`src/rtl/ad9516_cfg_sched.sv`:
```
// AD9516 configuration scheduler: ROM walk, IO update, PLL lock poll,
// then CPU register access, all over one shared SPI engine.
module ad9516_cfg_sched #(
  parameter int          ROM_AW        = 7,
  parameter int          SETTLE_CYCLES = 1000,
  parameter int          POLL_GAP      = 256,
  parameter int          POLL_MAX      = 16,
  parameter logic [12:0] LOCK_REG      = 13'h01F,
  parameter int          LOCK_BIT      = 0,
  parameter logic [12:0] UPDATE_REG    = 13'h232
) (
  input  logic              clk,
  input  logic              rst,
  input  logic              start,
  output logic [ROM_AW-1:0] rom_addr,
  input  logic [23:0]       rom_data,
  input  logic              rom_end,
  output logic              spi_req,
  output logic [23:0]       spi_word,
  input  logic              spi_ack,
  input  logic              spi_done,
  input  logic [7:0]        spi_rdata,
  input  logic              cpu_req,
  input  logic              cpu_we,
  input  logic [12:0]       cpu_addr,
  input  logic [7:0]        cpu_wdata,
  output logic              cpu_ack,
  output logic [7:0]        cpu_rdata,
  output logic              busy,
  output logic              cfg_done,
  output logic              cfg_error,
  output logic              pll_locked
);

  localparam int TMAX =
    (SETTLE_CYCLES > POLL_GAP) ? SETTLE_CYCLES : POLL_GAP;
  localparam int TW = $clog2(TMAX + 1);
  localparam int PW = $clog2(POLL_MAX + 1);

  typedef enum logic [3:0] {
    S_IDLE, S_FETCH, S_LATCH, S_ISSUE,
    S_WAIT_DONE, S_UPDATE, S_SETTLE, S_POLL,
    S_POLL_GAP, S_READY, S_ERROR
  } state_t;

  typedef enum logic [1:0] {
    O_ROM, O_UPD, O_POLL, O_CPU
  } origin_t;

  state_t            state, state_d;
  origin_t           origin, origin_d;
  logic              home, home_d;
  logic [ROM_AW-1:0] rom_addr_d;
  logic              wrap, wrap_d;
  logic              spi_req_d;
  logic [23:0]       spi_word_d;
  logic              cpu_ack_d;
  logic [7:0]        cpu_rdata_d;
  logic              busy_d, cfg_done_d;
  logic              cfg_error_d, pll_locked_d;
  logic [TW-1:0]     timer, timer_d;
  logic [PW-1:0]     poll_cnt, poll_cnt_d;
  logic              pend, pend_d;
  logic              armed, armed_d;
  logic              restart;

  always_comb begin
    state_d      = state;
    origin_d     = origin;
    home_d       = home;
    rom_addr_d   = rom_addr;
    wrap_d       = wrap;
    spi_req_d    = spi_req;
    spi_word_d   = spi_word;
    cpu_ack_d    = 1'b0;
    cpu_rdata_d  = cpu_rdata;
    busy_d       = busy;
    cfg_done_d   = cfg_done;
    cfg_error_d  = cfg_error;
    pll_locked_d = pll_locked;
    timer_d      = timer;
    poll_cnt_d   = poll_cnt;
    pend_d       = pend;
    armed_d      = armed | ~cpu_req;
    restart      = 1'b0;
    unique case (state)
      S_IDLE: restart = start;
      S_FETCH: state_d = S_LATCH;
      S_LATCH: begin
        if (rom_end) begin
          state_d = S_UPDATE;
        end else begin
          spi_word_d = rom_data;
          spi_req_d  = 1'b1;
          rom_addr_d = rom_addr + 1'b1;
          wrap_d     = &rom_addr;
          origin_d   = O_ROM;
          state_d    = S_ISSUE;
        end
      end
      S_ISSUE: begin
        if (spi_ack) begin
          spi_req_d = 1'b0;
          state_d   = S_WAIT_DONE;
        end
      end
      S_WAIT_DONE: begin
        if (spi_done) begin
          unique case (origin)
            O_ROM: begin
              if (wrap) begin
                state_d     = S_ERROR;
                home_d      = 1'b1;
                cfg_error_d = 1'b1;
                busy_d      = 1'b0;
              end else begin
                state_d = S_FETCH;
              end
            end
            O_UPD: begin
              state_d = S_SETTLE;
              timer_d = '0;
            end
            O_POLL: begin
              pll_locked_d = spi_rdata[LOCK_BIT];
              if (spi_rdata[LOCK_BIT]) begin
                state_d    = S_READY;
                home_d     = 1'b0;
                cfg_done_d = 1'b1;
                busy_d     = 1'b0;
              end else if (poll_cnt == PW'(POLL_MAX)) begin
                state_d     = S_ERROR;
                home_d      = 1'b1;
                cfg_error_d = 1'b1;
                busy_d      = 1'b0;
              end else begin
                state_d = S_POLL_GAP;
                timer_d = '0;
              end
            end
            O_CPU: begin
              cpu_ack_d = 1'b1;
              armed_d   = 1'b0;
              if (spi_word[23])
                cpu_rdata_d = spi_rdata;
              state_d = home ? S_ERROR : S_READY;
              restart = pend | start;
            end
            default: state_d = S_IDLE;
          endcase
        end
      end
      S_UPDATE: begin
        spi_word_d = {1'b0, 2'b00, UPDATE_REG, 8'h01};
        spi_req_d  = 1'b1;
        origin_d   = O_UPD;
        state_d    = S_ISSUE;
      end
      S_SETTLE: begin
        if (timer == TW'(SETTLE_CYCLES - 1))
          state_d = S_POLL;
        else
          timer_d = timer + 1'b1;
      end
      S_POLL: begin
        spi_word_d = {1'b1, 2'b00, LOCK_REG, 8'h00};
        spi_req_d  = 1'b1;
        poll_cnt_d = poll_cnt + 1'b1;
        origin_d   = O_POLL;
        state_d    = S_ISSUE;
      end
      S_POLL_GAP: begin
        if (timer == TW'(POLL_GAP - 1))
          state_d = S_POLL;
        else
          timer_d = timer + 1'b1;
      end
      S_READY, S_ERROR: begin
        if (start) begin
          restart = 1'b1;
        end else if (cpu_req && armed) begin
          spi_word_d = {~cpu_we, 2'b00, cpu_addr, cpu_wdata};
          spi_req_d  = 1'b1;
          origin_d   = O_CPU;
          state_d    = S_ISSUE;
        end
      end
      default: state_d = S_IDLE;
    endcase
    // A start that lands on an in-flight CPU access waits for its ack.
    if (start && origin == O_CPU &&
        state inside {S_ISSUE, S_WAIT_DONE})
      pend_d = 1'b1;
    if (restart) begin
      state_d     = S_FETCH;
      rom_addr_d  = '0;
      wrap_d      = 1'b0;
      busy_d      = 1'b1;
      cfg_done_d  = 1'b0;
      cfg_error_d = 1'b0;
      poll_cnt_d  = '0;
      pend_d      = 1'b0;
    end
  end

  always_ff @(posedge clk) begin
    if (rst) begin
      state      <= S_IDLE;
      origin     <= O_ROM;
      home       <= 1'b0;
      rom_addr   <= '0;
      wrap       <= 1'b0;
      spi_req    <= 1'b0;
      spi_word   <= '0;
      cpu_ack    <= 1'b0;
      cpu_rdata  <= '0;
      busy       <= 1'b0;
      cfg_done   <= 1'b0;
      cfg_error  <= 1'b0;
      pll_locked <= 1'b0;
      timer      <= '0;
      poll_cnt   <= '0;
      pend       <= 1'b0;
      armed      <= 1'b1;
    end else begin
      state      <= state_d;
      origin     <= origin_d;
      home       <= home_d;
      rom_addr   <= rom_addr_d;
      wrap       <= wrap_d;
      spi_req    <= spi_req_d;
      spi_word   <= spi_word_d;
      cpu_ack    <= cpu_ack_d;
      cpu_rdata  <= cpu_rdata_d;
      busy       <= busy_d;
      cfg_done   <= cfg_done_d;
      cfg_error  <= cfg_error_d;
      pll_locked <= pll_locked_d;
      timer      <= timer_d;
      poll_cnt   <= poll_cnt_d;
      pend       <= pend_d;
      armed      <= armed_d;
    end
  end

endmodule

```
`config.mk`:
```
export PLATFORM = ihp-sg13g2
export DESIGN_NAME = ad9516_cfg_sched
export DESIGN_NICKNAME = d
export VERILOG_FILES = /design/src/rtl/ad9516_cfg_sched.sv
export SDC_FILE = /design/constraint.sdc
export NUM_CORES = 1
export LEC_CHECK = 0
export BUFFER_PORTS_ARGS = -buffer_cell sg13g2_buf_2
export CAP_MARGIN = 20
export CORE_ASPECT_RATIO = 2
export CORE_MARGIN = 35
export CORE_UTILIZATION = 50
export DETAILED_ROUTE_END_ITERATION = 8
export PLACE_DENSITY_LB_ADDON = 0.25
export RECOVER_POWER = 50
export SYNTH_ARGS = -nofsm -noshare
export SYNTH_HDL_FRONTEND = slang
export SYNTH_SLANG_ARGS = --single-unit
```
`constraint.sdc`:
```
create_clock -name clk -period 1.8 [get_ports clk]
set_clock_uncertainty 0.2 [all_clocks]
set_input_delay 0.18 -clock clk [delete_from_list [all_inputs] [get_ports clk]]
set_output_delay 0.18 -clock clk [all_outputs]
set_load 0.005 [all_outputs]
```
# Word-level counts from Yosys, hierarchy flattened
# Index checks and enable logic that the tools add are counted.
[word_totals]
wordCells = 155
regBits = 70
out_inout_bits = 45
input_bits = 61
[op_classes]
bitwise_logic = 8
muxes = 55
n_reduce_logical = 30
addsub = 3
n_eq_ne = 41
[op_table]
columns = ["cell", "n"]
rows = [
  ["$pmux 24 s4", 1],
  ["$mux 24", 3],
  ["$mux 10", 5],
  ["$pmux 4 s9", 1],
  ["$ne 3x3->1 const B", 10],
  ["$pmux 10 s3", 1],
  ["$mux 4", 7],
  ["$reduce_and 7->1", 4],
  ["$ne 2x2->1 const B", 13],
  ["$mux 1", 22],
  ["$pmux 10 s2", 1],
  ["$eq 4x3->1 const B", 4],
  ["$pmux 4 s4", 1],
  ["$reduce_and 5->1", 3],
  ["$eq 4x4->1 const B", 3],
  ["$mux 2", 6],
  ["$reduce_and 4->1", 3],
  ["$add 10x1->10 const B", 1],
  ["$eq 10x10->1 const B", 1],
  ["$eq 10x8->1 const B", 1],
  ["$eq 4x2->1 const B", 2],
  ["$pmux 2 s4", 1],
  ["$reduce_bool 2->1", 4],
  ["$reduce_bool 4->1", 2],
  ["23 further kinds", 37],
]

# Longest topological paths before layout
# Gate-level depths: netlist (run 1).
[logic_depth]
word_depth = 7
ltp_mapped = 10
depth_no_buf = 6

# Worst setup path before layout (run 1)
# OpenSTA, ideal clock, no wires.
[synth_timing]
path_kind = "flip-flop to flip-flop"
start = "reg state[0]"
end = "reg wrap"
setup_ns = 0.119
synth_period_minus_slack_ns = 1.480
stages_incl_launch_ff = 11
required_ns = 1.481
path_buffers = 4
slack_ns = 0.320
arrival_time_ns = 1.161
cell_sequence = "dfrbpq_1 buf_16 nor2b_2 and3_1 buf_8 nand3_1 a22oi_1 or2_1 buf_8 buf_16 nor2_2"
[synth_via]
elab_chain_len = 4
word_cells_on_any_way = 9
classes_between = "eq/ne: 4; mux: 1; reduce/logical: 4"
[synth_lines]
columns = ["item", "line_no", "source"]
rows = [
  ["start: declaration", "50", "state_t state, state_d;"],
  ["start signal: assignment", "226", "state <= state_d;"],
  ["$eq 4x4->1", "86", "unique case (state)"],
  ["$reduce_or 2->1", "86", ""],
  ["$pmux 1 s3", "86", ""],
  ["$reduce_or 2->1 (no line)", "n/a", ""],
  ["end signal: assignment", "230", "wrap <= wrap_d;"],
  ["end: declaration", "54", "logic wrap, wrap_d;"],
]
# Parallel ways exist; a longest one is shown, timed or not.
# A chain may end at the register's enable or synchronous reset.

# Worst setup path after layout (run 1)
[layout_timing]
start = "reg state[2]"
end = "reg timer[2]"
[layout_via]
elab_chain_len = 3
word_cells_on_any_way = 12
classes_between = "eq/ne: 9; mux: 1; reduce/logical: 2"
[layout_lines]
columns = ["item", "line_no", "source"]
rows = [
  ["$eq 4x3->1 or $eq 4x4->1 (tied branches)", "86", ""],
  ["$ne 3x1->1 (no line) (tied with other cells)", "n/a", ""],
  ["$reduce_and 7->1 (no line)", "n/a", ""],
  ["end signal: assignment", "239", "timer <= timer_d;"],
  ["end: declaration", "61", "logic [TW-1:0] timer, timer_d;"],
]
# Parallel ways exist; a longest one is shown, timed or not.

==> reports/qor.log, run 1 <==
qor: outcome.run_status finished with violations
qor: outcome.failed_checks max-fanout violations
qor: setup_path.cp-end-kind flop
qor: logic_synthesis.ys.warnings.count 1
qor: sta.tightestPinTransition 0.3693 ns
qor: setup_path.critPathRequiredTime 1.77 ns
qor: power_and_ir_drop.vdd_ir_drop_max 0.007434 V
qor: placement.place_congestion 0.5658
qor: logic_synthesis.postSynthCellCount 466
qor: die.io_pins 106
qor: sta.worst_slew_margin_relative_to_its_limit 85.27%
qor: routing.detail_route.drc_violations 0
qor: sta.tns 0 ns
qor: clocking.clock_latency 0.29 ns
qor: logic_synthesis.post-synth-top-area-cell sg13g2_dfrbpq_1
qor: cells_and_area.final_core_utilization 73.27%
qor: logic_synthesis.synth.ff_latch_count 70
qor: die.fp.dieW 155.5 µm
qor: routing.drt_wl_total 20190 µm
qor: logic_synthesis.synthDistinctLibCells 34
qor: logic_synthesis.seq_area_frac_synth 46.95%
qor: routing.drt-pass1-iter-count 4
qor: cells_and_area.finalInstanceArea 10350 µm²
qor: grt.largest_net_degree_at_the_start_of_global_routing 17
qor: routing.route.top_layer_used Metal4
qor: placement.dpl.hpwl 15220 µm
qor: sta.post-route-worst-setup-slack 0.08292 ns
qor: logic_synthesis.synth.area.top_cells sg13g2_dfrbpq_1, sg13g2_nor2_1, sg13g2_nand2_1
qor: sta.setup_viol_count_final 0
qor: sta.period_needed 1.717 ns
qor: clocking.cts.root.buffer_cell sg13g2_buf_8
qor: setup_path.worstSetupPathType reg2reg
qor: grt.grt_antenna_before_repair 0
qor: sta.clock.fmax 582.4 MHz
qor: sta.maxSlewViolCount 0
qor: run.cap_viol_max_count 0
qor: cells_and_area.post_route_cells_drive_above_1_share 13.38%
qor: cells_and_area.layout_filler_cell_count 675
qor: die.row_count 44
qor: routing.drtAntennaViolNets 0
qor: power_and_ir_drop.power_density 488.3 nW/µm²
qor: grt.via_count_of_the_first_global_routing_pass 4057
qor: die.well_tap_count 0
qor: die.effective_utilization_at_floorplan 51.69%
qor: routing.drt-vias-per-instance 5.655
qor: sta.drv_fanout 1
qor: clocking.cts.sinks 70
qor: routing.routed-via-count 4185
qor: logic_synthesis.postSynthAreaPerCell 15.68 µm²
qor: clocking.tritoncts_clock_tree built
qor: setup_path.worst-path-max-fanout 7
qor: cells_and_area.synthToLayoutAreaGrowth 41.73%
qor: logic_synthesis.top_cell_type_s_share_of_synthesized_area 46.95%
qor: placement.numPortBuffers 105
qor: setup_path.crit_path_start_kind flop
qor: setup_path.worst_ep_arrival_time 1.69 ns
qor: power_and_ir_drop.total_power 5055 µW
qor: cells_and_area.nNetsFinal 793
qor: die.die_h 240.9 µm
qor: routing.dr_wl_metal4 1188 µm
qor: routing.first_iter_violations 320
qor: cells_and_area.n_antenna_cell 0
qor: power_and_ir_drop.total_leakage_power 0.3053 µW
qor: clocking.cts-buffers-inserted 17
qor: clocking.cts.clk_slew.worst_paths 0.03 ns
qor: grt.overflow 0
qor: placement.placed_cell_area 8680 µm²
qor: die.coreArea 14130 µm²
qor: routing.metal3_layer_wire_length_in_the_routed_design 8432 µm
qor: routing.drt-wirelength-per-cell 27.29 µm
qor: placement.pre_cts_slack 0.08122 ns
qor: routing.wl_metal2 10570 µm
qor: clocking.cts.htree.levels 4
qor: hold_path.min_path_type in2reg
qor: grt.gr-usage-all-layers 7.206%
qor: die.die_area 37460 µm²
qor: grt.grt_first_pass_wirelength 29480 µm
qor: logic_synthesis.post_synth_instance_area 7305 µm²
qor: sta.grt_setup_unrepaired no
qor: clocking.clock_tree.buffer_depth 2
qor: sta.fin_crit_sh 95.39%
qor: sta.hold_viol_final 0
==> synthesized netlist by cell type <==
cell / n
sg13g2_or3_1: 1
sg13g2_a21oi_2: 1
sg13g2_or2_1: 7
sg13g2_nor3_1: 23
sg13g2_nand2_1: 45
sg13g2_nand2b_1: 12
sg13g2_o21ai_1: 22
sg13g2_xor2_1: 7
sg13g2_nand3b_1: 3
sg13g2_nor2_2: 10
sg13g2_dfrbpq_1: 70
sg13g2_buf_16: 2
sg13g2_or4_1: 1
sg13g2_nor2b_2: 3
sg13g2_a221oi_1: 4
sg13g2_nor2b_1: 9
sg13g2_inv_1: 13
sg13g2_buf_8: 5
sg13g2_nand3_1: 33
sg13g2_and3_1: 18
sg13g2_xnor2_1: 7
sg13g2_a21o_1: 3
sg13g2_a22oi_1: 9
sg13g2_and4_1: 3
sg13g2_buf_2: 8
sg13g2_nor4_1: 7
sg13g2_buf_4: 1
sg13g2_nor2_1: 50
sg13g2_mux2_1: 10
sg13g2_nand4_1: 13
sg13g2_a21oi_1: 29
sg13g2_and2_1: 17
sg13g2_tiehi: 1
sg13g2_buf_1: 19
==> cells in the final DEF (no fill, tap or decap), types with 8 or more instances in the layout <==
master                instances
sg13g2_o21ai_1               22
sg13g2_dlygate4sd3_1         56
sg13g2_a22oi_1                9
sg13g2_buf_2                 67
sg13g2_dfrbpq_1              69
sg13g2_and3_1                18
sg13g2_inv_1                 23
sg13g2_and2_1                17
sg13g2_nor2_2                 9
sg13g2_a21oi_1               29
sg13g2_nand2_1               45
sg13g2_nand3_1               33
sg13g2_tiehi                 70
sg13g2_nor3_1                23
sg13g2_nor2_1                51
sg13g2_mux2_1                10
sg13g2_buf_1                 90
sg13g2_nand2b_1              12
sg13g2_nand4_1               13
sg13g2_buf_16                16
sg13g2_nor2b_1                8
==> final cells by class <==
class	instances	area, µm²	share of cell area, %
clock inverter	10	54.43	0.5258
clock buffer	17	749.3	7.238
inverter	13	70.76	0.6835
tie	70	508.0	4.907
sequential	70	3431	33.14
multi-input combinational	347	3364	32.49
timing repair buffer	213	2175	21.01
==> report_power, final <==
group,internal [µW],switching (µW)
Clock,1340,550
Sequential,2280,69.4
Combinational,365,446
Total,3990,1070
==> routing by layer <==
| layer | GRT usage, % | vias to the layer above |
|---|---|---|
| Metal2 | 18.95 | 1887 |
| Metal3 | 10.48 | 174 |
| Metal5 | 0 | - |
| Metal1 | - | 2124 |
| Metal4 | 0.2704 | 0 |
==> critical path, stage by stage, from the launching register on <==
cell	delay (ns)
sg13g2_dfrbpq_1	0.27
sg13g2_buf_1	0.18
sg13g2_a22oi_1	0.18
sg13g2_or2_1	0.16
sg13g2_a221oi_1	0.23
sg13g2_buf_1	0.21
sg13g2_nand2b_1	0.11
sg13g2_a21oi_1	0.06
==> metrics by stage <==
step	cells	hold WS (ns)
2_1_floorplan	535	0.06930
3_3_place_gp	653	0.07902
3_5_place_dp	653	0.07849
4_1_cts	736	0.007713
5_1_grt	740	0.03718
6_report	740	0.009762
==> flip-flops by register name, summed over array words and instances (netlist names) <==
| register | cells |
|---|---|
| spi_req | 1 |
| cfg_done | 1 |
| cfg_error | 1 |
| pend | 1 |
| spi_word | 24 |
| home | 1 |
| poll_cnt | 5 |
| pll_locked | 1 |
| state | 4 |
| cpu_rdata | 8 |
| origin | 2 |
| busy | 1 |
| timer | 10 |
| cpu_ack | 1 |
| wrap | 1 |
| rom_addr | 7 |
| armed | 1 |
==> logic make-up after synthesis <==
logic type             Yosys count  share of synthesized area (%)
AND/OR/NAND/NOR                255                          31.60
flip-flops                      70                          46.95
AO/OA/AOI/OAI                   68                          9.186
buffers and inverters           48                          6.905
XOR/XNOR                        14                          2.782
multiplexers                    10                          2.484
other                            1                        0.09936
==> final timing paths <==
kind / cells after the start / startpoint / slack (ns) / to
max: 7 / state[2] / 0.08 / timer[2]
min: 5 / start / 0.01 / pend
max reg2reg: 7 / state[2] / 0.08 / timer[2]
min reg2reg: 2 / cfg_error / 0.09 / cfg_error
==> repair_timing <==
| item | 4_1_cts | 5_1_grt |
|---|---|---|
| endpoints found under the setup margin | 0 | 28 |
| gates resized for setup | 0 | 6 |
| hold buffers | 56 | 0 |
| hold endpoints to repair | 34 | 0 |
| setup buffers | 0 | 4 |
Power figures use the tool's default switching activity.
==> run 2, diff against run 1 <==
--- a/config.mk
+++ b/config.mk
@@ -10,6 +10,7 @@
 export CORE_ASPECT_RATIO = 2
 export CORE_MARGIN = 35
 export CORE_UTILIZATION = 50
+export CTS_BUF_LIST = sg13g2_buf_4 sg13g2_buf_8
 export DETAILED_ROUTE_END_ITERATION = 8
 export PLACE_DENSITY_LB_ADDON = 0.25
 export RECOVER_POWER = 50
==> run 2 against run 1 <==
  * The run still ends with max-fanout violations unresolved
  * Total power fell by 16%
  * Register-to-register slack about the same
  * Hold slack improved by 0.0086 ns
  * Via count fell by 7.0%
  * Critical path depth unchanged
  * Count of clock-buffer cells in the layout did not move
  * Final cell count is 6.6% lower
  * Clock power is 40% lower
  * Critical path type unchanged
  * Largest cell class unchanged
==> reports/qor.log, run 2 (synthesis gave the netlist of run 1 again) <==
qor: cells_and_area.n_antenna_cell 0 [unchanged]
qor: cells_and_area.final_cell_mix sg13g2_buf_1, sg13g2_tiehi, sg13g2_dfrbpq_1, sg13g2_buf_2, sg13g2_nor2_1
qor: cells_and_area.final_core_utilization 65.33% [-7.9 points]
qor: placement.numPlacedInstances 653 [unchanged]
qor: routing.detail_route.drc_violations 0 [unchanged]
qor: clocking.clock_latency 0.23 ns [-0.06 ns]
qor: outcome.failed_checks max-fanout violations
qor: setup_path.cp-end-kind flop
qor: clocking.clock_tree.buffer_depth 2 [unchanged]
qor: die.row_count 44 [unchanged]
qor: die.io_pins 106 [unchanged]
qor: outcome.run_status finished with violations
qor: run.cap_viol_max_count 0 [unchanged]
qor: routing.drt-pass1-iter-count 4 [unchanged]
qor: routing.routed-via-count 3894 [-7.0%]
qor: sta.tns 0 ns [unchanged]
qor: cells_and_area.nNetsFinal 744 [-6.2%]
qor: cells_and_area.largest_register spi_word
qor: sta.fin_crit_sh 94.74% [-0.66 points]
qor: grt.grt.metal3_usage 9.885% [-0.59 points]
qor: die.well_tap_count 0 [unchanged]
qor: clocking.cts-buffers-inserted 17 [unchanged]
qor: placement.pre_cts_slack 0.08122 ns [unchanged]
qor: die.fp.dieW 155.5 µm [unchanged]
qor: sta.setup_viol_count_final 0 [unchanged]
qor: die.coreArea 14130 µm² [unchanged]
qor: cells_and_area.fin_cells 691 [-6.6%]
qor: cells_and_area.layout_filler_cell_count 797 [+18%]
qor: die.die_h 240.9 µm [unchanged]
qor: hold_path.min_path_type in2reg
qor: routing.drt-wirelength-per-cell 26.34 µm [-3.5%]
qor: grt.top_usage_layer_grt Metal2
qor: setup_path.worst-path-max-fanout 7 [unchanged]
qor: sta.post-route-worst-setup-slack 0.09472 ns [+0.01180 ns]
qor: routing.drt-vias-per-instance 5.635 [-0.36%]
qor: sta.clock.fmax 586.4 MHz [+0.69%]
qor: routing.drt_wl_total 18200 µm [-9.9%]
qor: die.effective_utilization_at_floorplan 51.69% [unchanged]
qor: clocking.cts.clk_slew.worst_paths 0.03 ns [about the same]
qor: clocking.cts.sinks 70 [unchanged]
qor: placement.place_congestion 0.5658 [unchanged]
qor: setup_path.worstSetupPathType reg2reg
qor: grt.largest_net_degree_at_the_start_of_global_routing 17 [unchanged]
qor: grt.gr-usage-all-layers 6.527% [-0.68 points]
qor: placement.dpl.hpwl 15220 µm [unchanged]
qor: cells_and_area.synthToLayoutAreaGrowth 26.38%
qor: placement.numPortBuffers 105 [unchanged]
qor: power_and_ir_drop.total_leakage_power 0.3396 µW [+11%]
qor: sta.period_needed 1.705 ns [-0.01180 ns]
qor: clocking.cts.root.buffer_cell sg13g2_buf_8
qor: setup_path.r2r_setup_slack 0.09 ns [about the same]
qor: sta.drv_fanout 1 [unchanged]
qor: sta.maxSlewViolCount 0 [unchanged]
qor: grt.grt_antenna_before_repair 0 [unchanged]
qor: routing.first_iter_violations 250 [-22%]
qor: die.die_area 37460 µm² [unchanged]
qor: cells_and_area.largest_reg_flops 24 [unchanged]
qor: clocking.cts.htree.levels 4 [unchanged]
qor: grt.use_metal4 0.3527% [+0.082 points]
qor: routing.drtAntennaViolNets 0 [unchanged]
qor: setup_path.worst_ep_arrival_time 1.61 ns [-0.08 ns]
qor: grt.overflow 0 [unchanged]
qor: setup_path.crit_path_start_kind flop
qor: cells_and_area.layout_top_registers spi_word x24, timer x10, cpu_rdata x8
qor: power_and_ir_drop.vdd_ir_drop_max 0.004553 V [-39%]
qor: grt.gr-usage-metal2 16.56% [-2.4 points]
qor: clocking.tritoncts_clock_tree built
qor: sta.grt_setup_unrepaired no
qor: cells_and_area.post_route_cells_drive_above_1_share 14.33% [+0.95 points]
qor: sta.worst_slew_margin_relative_to_its_limit 85.69% [+0.41 points]
qor: sta.hold_viol_final 0 [unchanged]
qor: grt.grt_first_pass_wirelength 26650 µm [-9.6%]
qor: cells_and_area.most_frequent_standard_cell_in_the_layout_excluding_fill_and_tap_cells sg13g2_buf_1
qor: grt.via_count_of_the_first_global_routing_pass 3786 [-6.7%]
qor: power_and_ir_drop.power_density 457.6 nW/µm² [-6.3%]
qor: setup_path.critPathRequiredTime 1.70 ns [-0.07 ns]
qor: sta.tightestPinTransition 0.3589 ns [-0.01036 ns]
[run 2: changes by cell type in the layout (fill, tap and decap cells not counted), sizes merged]
cell	previous run	this run
buf	174	171
dlygate4sd3	56	10
[run 2: area by class of cell]
class,count,area [µm²],share of cell area (%)
clock inverter,10,54.43,0.5896
tie,70,508.0,5.503
inverter,13,70.76,0.7665
clock buffer,17,401.0,4.344
sequential,70,3431,37.17
multi-input combinational,347,3364,36.44
timing repair buffer,164,1403,15.19
[run 2: repair_timing]
item	CTS	global route
setup buffers	0	1
endpoints found under the setup margin	0	27
gates resized for setup	0	6
endpoints found under the hold margin	5	2
hold buffers	8	2
[run 2: final timing paths]
kind                              startpoint            to  cells past startpoint
worst max-delay path                state[2]      timer[4]                      7
worst min register to register  spi_word[21]  spi_word[21]                      2
worst min-delay path            cpu_wdata[4]   spi_word[4]                      4
worst max register to register      state[2]      timer[4]                      7
[run 2: stage by stage]
| stage | total power [µW] | instance area [µm²] | hold WS (ns) |
|---|---|---|---|
| 4_1_cts | 4259 | 9266 | 0.00009087 |
| 3_5_place_dp | 3099 | 8680 | 0.07849 |
| 6_report | 4224 | 9232 | 0.01840 |
| 5_1_grt | 4398 | 9232 | 0.0006336 |
| 2_1_floorplan | 2894 | 7806 | 0.06930 |
| 3_3_place_gp | 3087 | 8680 | 0.07902 |
[run 2: power by group]
part	switching [µW]	internal (µW)
clock	437	703
sequential	67.1	2280
combinational	426	311
[run 2: worst max-delay path, cell delays in order (launching register included)]
cell and delay (ns):
sg13g2_dfrbpq_1 0.27, sg13g2_buf_1 0.18, sg13g2_a22oi_1 0.17, sg13g2_or2_1 0.16, sg13g2_a221oi_1 0.22, sg13g2_buf_1 0.20, sg13g2_nand2b_1 0.11, sg13g2_a21oi_1 0.06
[run 2: metal layers]
layer / wire length [µm] / up-vias
Metal3: 7972 / 134
Metal5: 25 / -
Metal2: 9121 / 1731
Metal1: - / 2026
Metal4: 1082 / 3
==> run 3, diff against run 2 <==
--- a/config.mk
+++ b/config.mk
@@ -5,6 +5,7 @@
 export SDC_FILE = /design/constraint.sdc
 export NUM_CORES = 1
 export LEC_CHECK = 0
+export ABC_AREA = 1
 export BUFFER_PORTS_ARGS = -buffer_cell sg13g2_buf_2
 export CAP_MARGIN = 20
 export CORE_ASPECT_RATIO = 2
==> constraint.sdc (replaced) <==
create_clock -name clk -period 1.8 [get_ports clk]
set_clock_uncertainty 0.2 [all_clocks]
set_input_delay 0.27 -clock clk [delete_from_list [all_inputs] [get_ports clk]]
set_output_delay 0.27 -clock clk [all_outputs]
set_load 0.005 [all_outputs]
==> run 3 against run 2 <==
  * The run still ends with max-fanout violations unresolved
  * First-iteration DRC count shrank 1.6%
  * Largest cell class unchanged
  * Clock power is essentially flat
  * Setup slack gained 0.055 ns
  * Sequential share of layout area grew 2.3 points
  * Largest power group unchanged
==> reports/qor.log, run 3 <==
qor: outcome.run_status finished with violations
qor: outcome.failed_checks max-fanout violations
qor: routing.routed-via-count 3779 [-3.0%]
qor: sta.setup_viol_count_final 0 [unchanged]
qor: cells_and_area.largest_reg_flops 24 [unchanged]
qor: cells_and_area.multiInputGateArea 2861 µm² [-15%]
qor: setup_path.worst-path-max-fanout 8 [+1]
qor: power_and_ir_drop.total_power 4979 µW [+18%]
qor: cells_and_area.final_cell_mix sg13g2_nand2_1, sg13g2_dfrbpq_1, sg13g2_tiehi, sg13g2_buf_1, sg13g2_inv_1
qor: sta.hold_viol_final 0 [unchanged]
qor: logic_synthesis.ys.flop_type sg13g2_dfrbpq_1
qor: routing.detail_route.drc_violations 0 [unchanged]
qor: clocking.cts-buffers-inserted 17 [unchanged]
qor: die.coreArea 13030 µm² [-7.8%]
qor: setup_path.worst_ep_arrival_time 1.55 ns [-0.06 ns]
qor: sta.tns 0 ns [unchanged]
qor: setup_path.crit_path_start_kind flop
qor: setup_path.cp-end-kind flop
qor: cells_and_area.most_frequent_standard_cell_in_the_layout_excluding_fill_and_tap_cells sg13g2_nand2_1
qor: sta.tightestPinTransition 0.2067 ns [-0.1522 ns]
qor: sta.maxSlewViolCount 0 [unchanged]
qor: power_and_ir_drop.power_density 572.3 nW/µm² [+25%]
qor: grt.grt_antenna_before_repair 0 [unchanged]
qor: die.fp.dieW 152.6 µm [-1.9%]
qor: grt.via_count_of_the_first_global_routing_pass 3638 [-3.9%]
qor: clocking.cts.root.buffer_cell sg13g2_buf_8
qor: routing.drt-pass1-iter-count 4 [unchanged]
qor: sta.fin_crit_sh 91.67% [-3.1 points]
qor: sta.period_needed 1.650 ns [-0.05530 ns]
qor: die.well_tap_count 0 [unchanged]
qor: logic_synthesis.top_cell_type_s_share_of_synthesized_area 50.32% [+3.4 points]
qor: setup_path.crit_path_top_delay_cell sg13g2_dfrbpq_1
qor: clocking.tritoncts_clock_tree built
qor: power_and_ir_drop.vdd_ir_drop_max 0.005390 V [+18%]
qor: die.row_count 42 [-4.5%]
qor: logic_synthesis.synth_most_common_cell sg13g2_nand2_1
qor: clocking.clock_tree.buffer_depth 2 [unchanged]
qor: logic_synthesis.ys.warnings.count 1 [unchanged]
qor: power_and_ir_drop.total_leakage_power 0.3050 µW [-10%]
qor: placement.dpl.hpwl 14730 µm [-3.2%]
qor: logic_synthesis.synth.area.top_cells sg13g2_dfrbpq_1, sg13g2_a21oi_1, sg13g2_nand2_1
qor: grt.overflow 0 [unchanged]
qor: run.cap_viol_max_count 0 [unchanged]
qor: die.die_h 235.1 µm [-2.4%]
qor: routing.drtAntennaViolNets 0 [unchanged]
qor: routing.drt-wirelength-per-cell 24.77 µm [-6.0%]
qor: die.io_pins 106 [unchanged]
qor: clocking.postCtsSetupBuffers 0 [unchanged]
qor: logic_synthesis.seq_area_frac_synth 50.32% [+3.4 points]
qor: die.die_area 35870 µm² [-4.2%]
qor: setup_path.worstPathCellList nand2_2 -> nand2_1 -> nor2_2 -> nor2_2 -> buf_1 -> buf_1 -> buf_1 -> a22oi_1 -> a21oi_1
qor: setup_path.critical-path-top-cell-by-count sg13g2_buf_1
qor: routing.drt_wl_total 17310 µm [-4.9%]
qor: routing.first_iter_violations 246 [-1.6%]
qor: grt.grt_first_pass_wirelength 25620 µm [-3.9%]
qor: sta.grt_setup_unrepaired no
qor: setup_path.critical-path-max-stage-delay 0.24 ns [-0.03 ns]
qor: sta.clock.fmax 606.1 MHz [+3.4%]
qor: logic_synthesis.synthDistinctLibCells 23 [-32%]
qor: die.effective_utilization_at_floorplan 52.30% [+0.60 points]
qor: clocking.cts.clk_slew.worst_paths 0.03 ns [about the same]
qor: logic_synthesis.postSynthAreaPerCell 14.08 µm² [-10%]
qor: logic_synthesis.post_synth_instance_area 6815 µm² [-6.7%]
qor: logic_synthesis.postSynthCellCount 484 [+3.9%]
qor: grt.gr-usage-all-layers 6.561% [+0.034 points]
qor: hold_path.min_path_type in2reg
qor: logic_synthesis.post-synth-top-area-cell sg13g2_dfrbpq_1
qor: routing.drt-vias-per-instance 5.406 [-4.1%]
qor: grt.largest_net_degree_at_the_start_of_global_routing 17 [unchanged]
qor: cells_and_area.layout_filler_cell_count 711 [-11%]
qor: cells_and_area.synthToLayoutAreaGrowth 27.66%
qor: clocking.cts.sinks 70 [unchanged]
qor: placement.numPortBuffers 105 [unchanged]
qor: cells_and_area.largest_register spi_word
qor: placement.place_congestion 0.5772 [+2.0%]
qor: sta.drv_fanout 1 [unchanged]
qor: clocking.cts.htree.levels 4 [unchanged]
qor: cells_and_area.post_route_cells_drive_above_1_share 14.02% [-0.31 points]
qor: sta.worst_slew_margin_relative_to_its_limit 91.76% [+6.1 points]
qor: setup_path.critPathRequiredTime 1.70 ns [about the same]
qor: cells_and_area.area.sequential 3429 µm² [about the same]
qor: logic_synthesis.synth.ff_latch_count 70 [unchanged]
qor: clocking.clock_latency 0.23 ns [about the same]
qor: setup_path.worstSetupPathType reg2reg
qor: cells_and_area.n_antenna_cell 0 [unchanged]
qor: logic_synthesis.netlist_top_cells_count sg13g2_nand2_1, sg13g2_dfrbpq_1, sg13g2_nor2_1
qor: cells_and_area.nNetsFinal 752 [+1.1%]
qor: cells_and_area.layout_top_registers spi_word x24, timer x10, cpu_rdata x8
[run 3: metal layers]
layer | routed length, µm | track usage, % | vias up
Metal1 | - | - | 1991
Metal2 | 9001 | 17.21 | 1648
Metal3 | 7348 | 9.867 | 138
Metal4 | 960 | 0 | 2
Metal5 | 2 | 0 | -
[run 3: cell families (layout without fill, tap and decap cells)]
kind of cell           after synthesis  after routing  synth area share, %
flip-flops                          70             70                50.32
AO/OA/AOI/OAI                      118            118                16.05
AND/OR/NAND/NOR                    217            217                25.88
buffers and inverters               78            224                7.642
other                                1             70               0.1065
[run 3: final timing paths]
check | end | slack (ns) | cells after the start | from
min reg2reg | cpu_rdata[0] | 0.09 | 2 | cpu_rdata[0]
min | spi_word[21] | 0.03 | 3 | rom_data[21]
max reg2reg | spi_word[16] | 0.15 | 9 | state[1]
max | spi_word[16] | 0.15 | 9 | state[1]
[run 3: area by class of cell]
cell class | instances | share of cell area, %
flip-flops and latches | 70 | 39.42
multi-input cells | 335 | 32.89
repair buffers | 136 | 12.72
tie cells | 70 | 5.839
clock buffers | 17 | 4.609
inverters | 61 | 3.900
clock inverters | 10 | 0.6257
[run 3: stage by stage]
step | instances | cell area (µm²) | setup WS (ns) | utilization [%] | hold WS [ns]
2_1_floorplan | 553 | 7316 | 0.4111 | - | 0.06160
3_3_place_gp | 672 | 8324 | 0.1972 | 63.88 | 0.07129
3_5_place_dp | 672 | 8324 | 0.1755 | 63.88 | 0.08496
4_1_cts | 699 | 8780 | 0.1645 | 67.38 | 0.01270
5_1_grt | 699 | 8700 | 0.008862 | 66.76 | 0.02035
6_report | 699 | 8700 | 0.1500 | 66.76 | 0.02909
[run 3: critical path, delay by kind of cell (launching register included)]
family,cells,cell delay [ns]
AO/OA/AOI/OAI,2,0.21
buffers and inverters,3,0.54
flip-flops,1,0.24
AND/OR/NAND/NOR,4,0.33
[run 3: report_power, final]
part           internal, µW  switching (µW)  total, µW
Clock                   702             444       1150
Combinational           444             791       1240
Sequential             2480             119       2600
Total                  3620            1360       4980
[run 3: timing repair]
action	CTS	global route
hold buffers	0	0
endpoints found under the hold margin	0	0
endpoints found under the setup margin	0	2
resized for setup	0	1
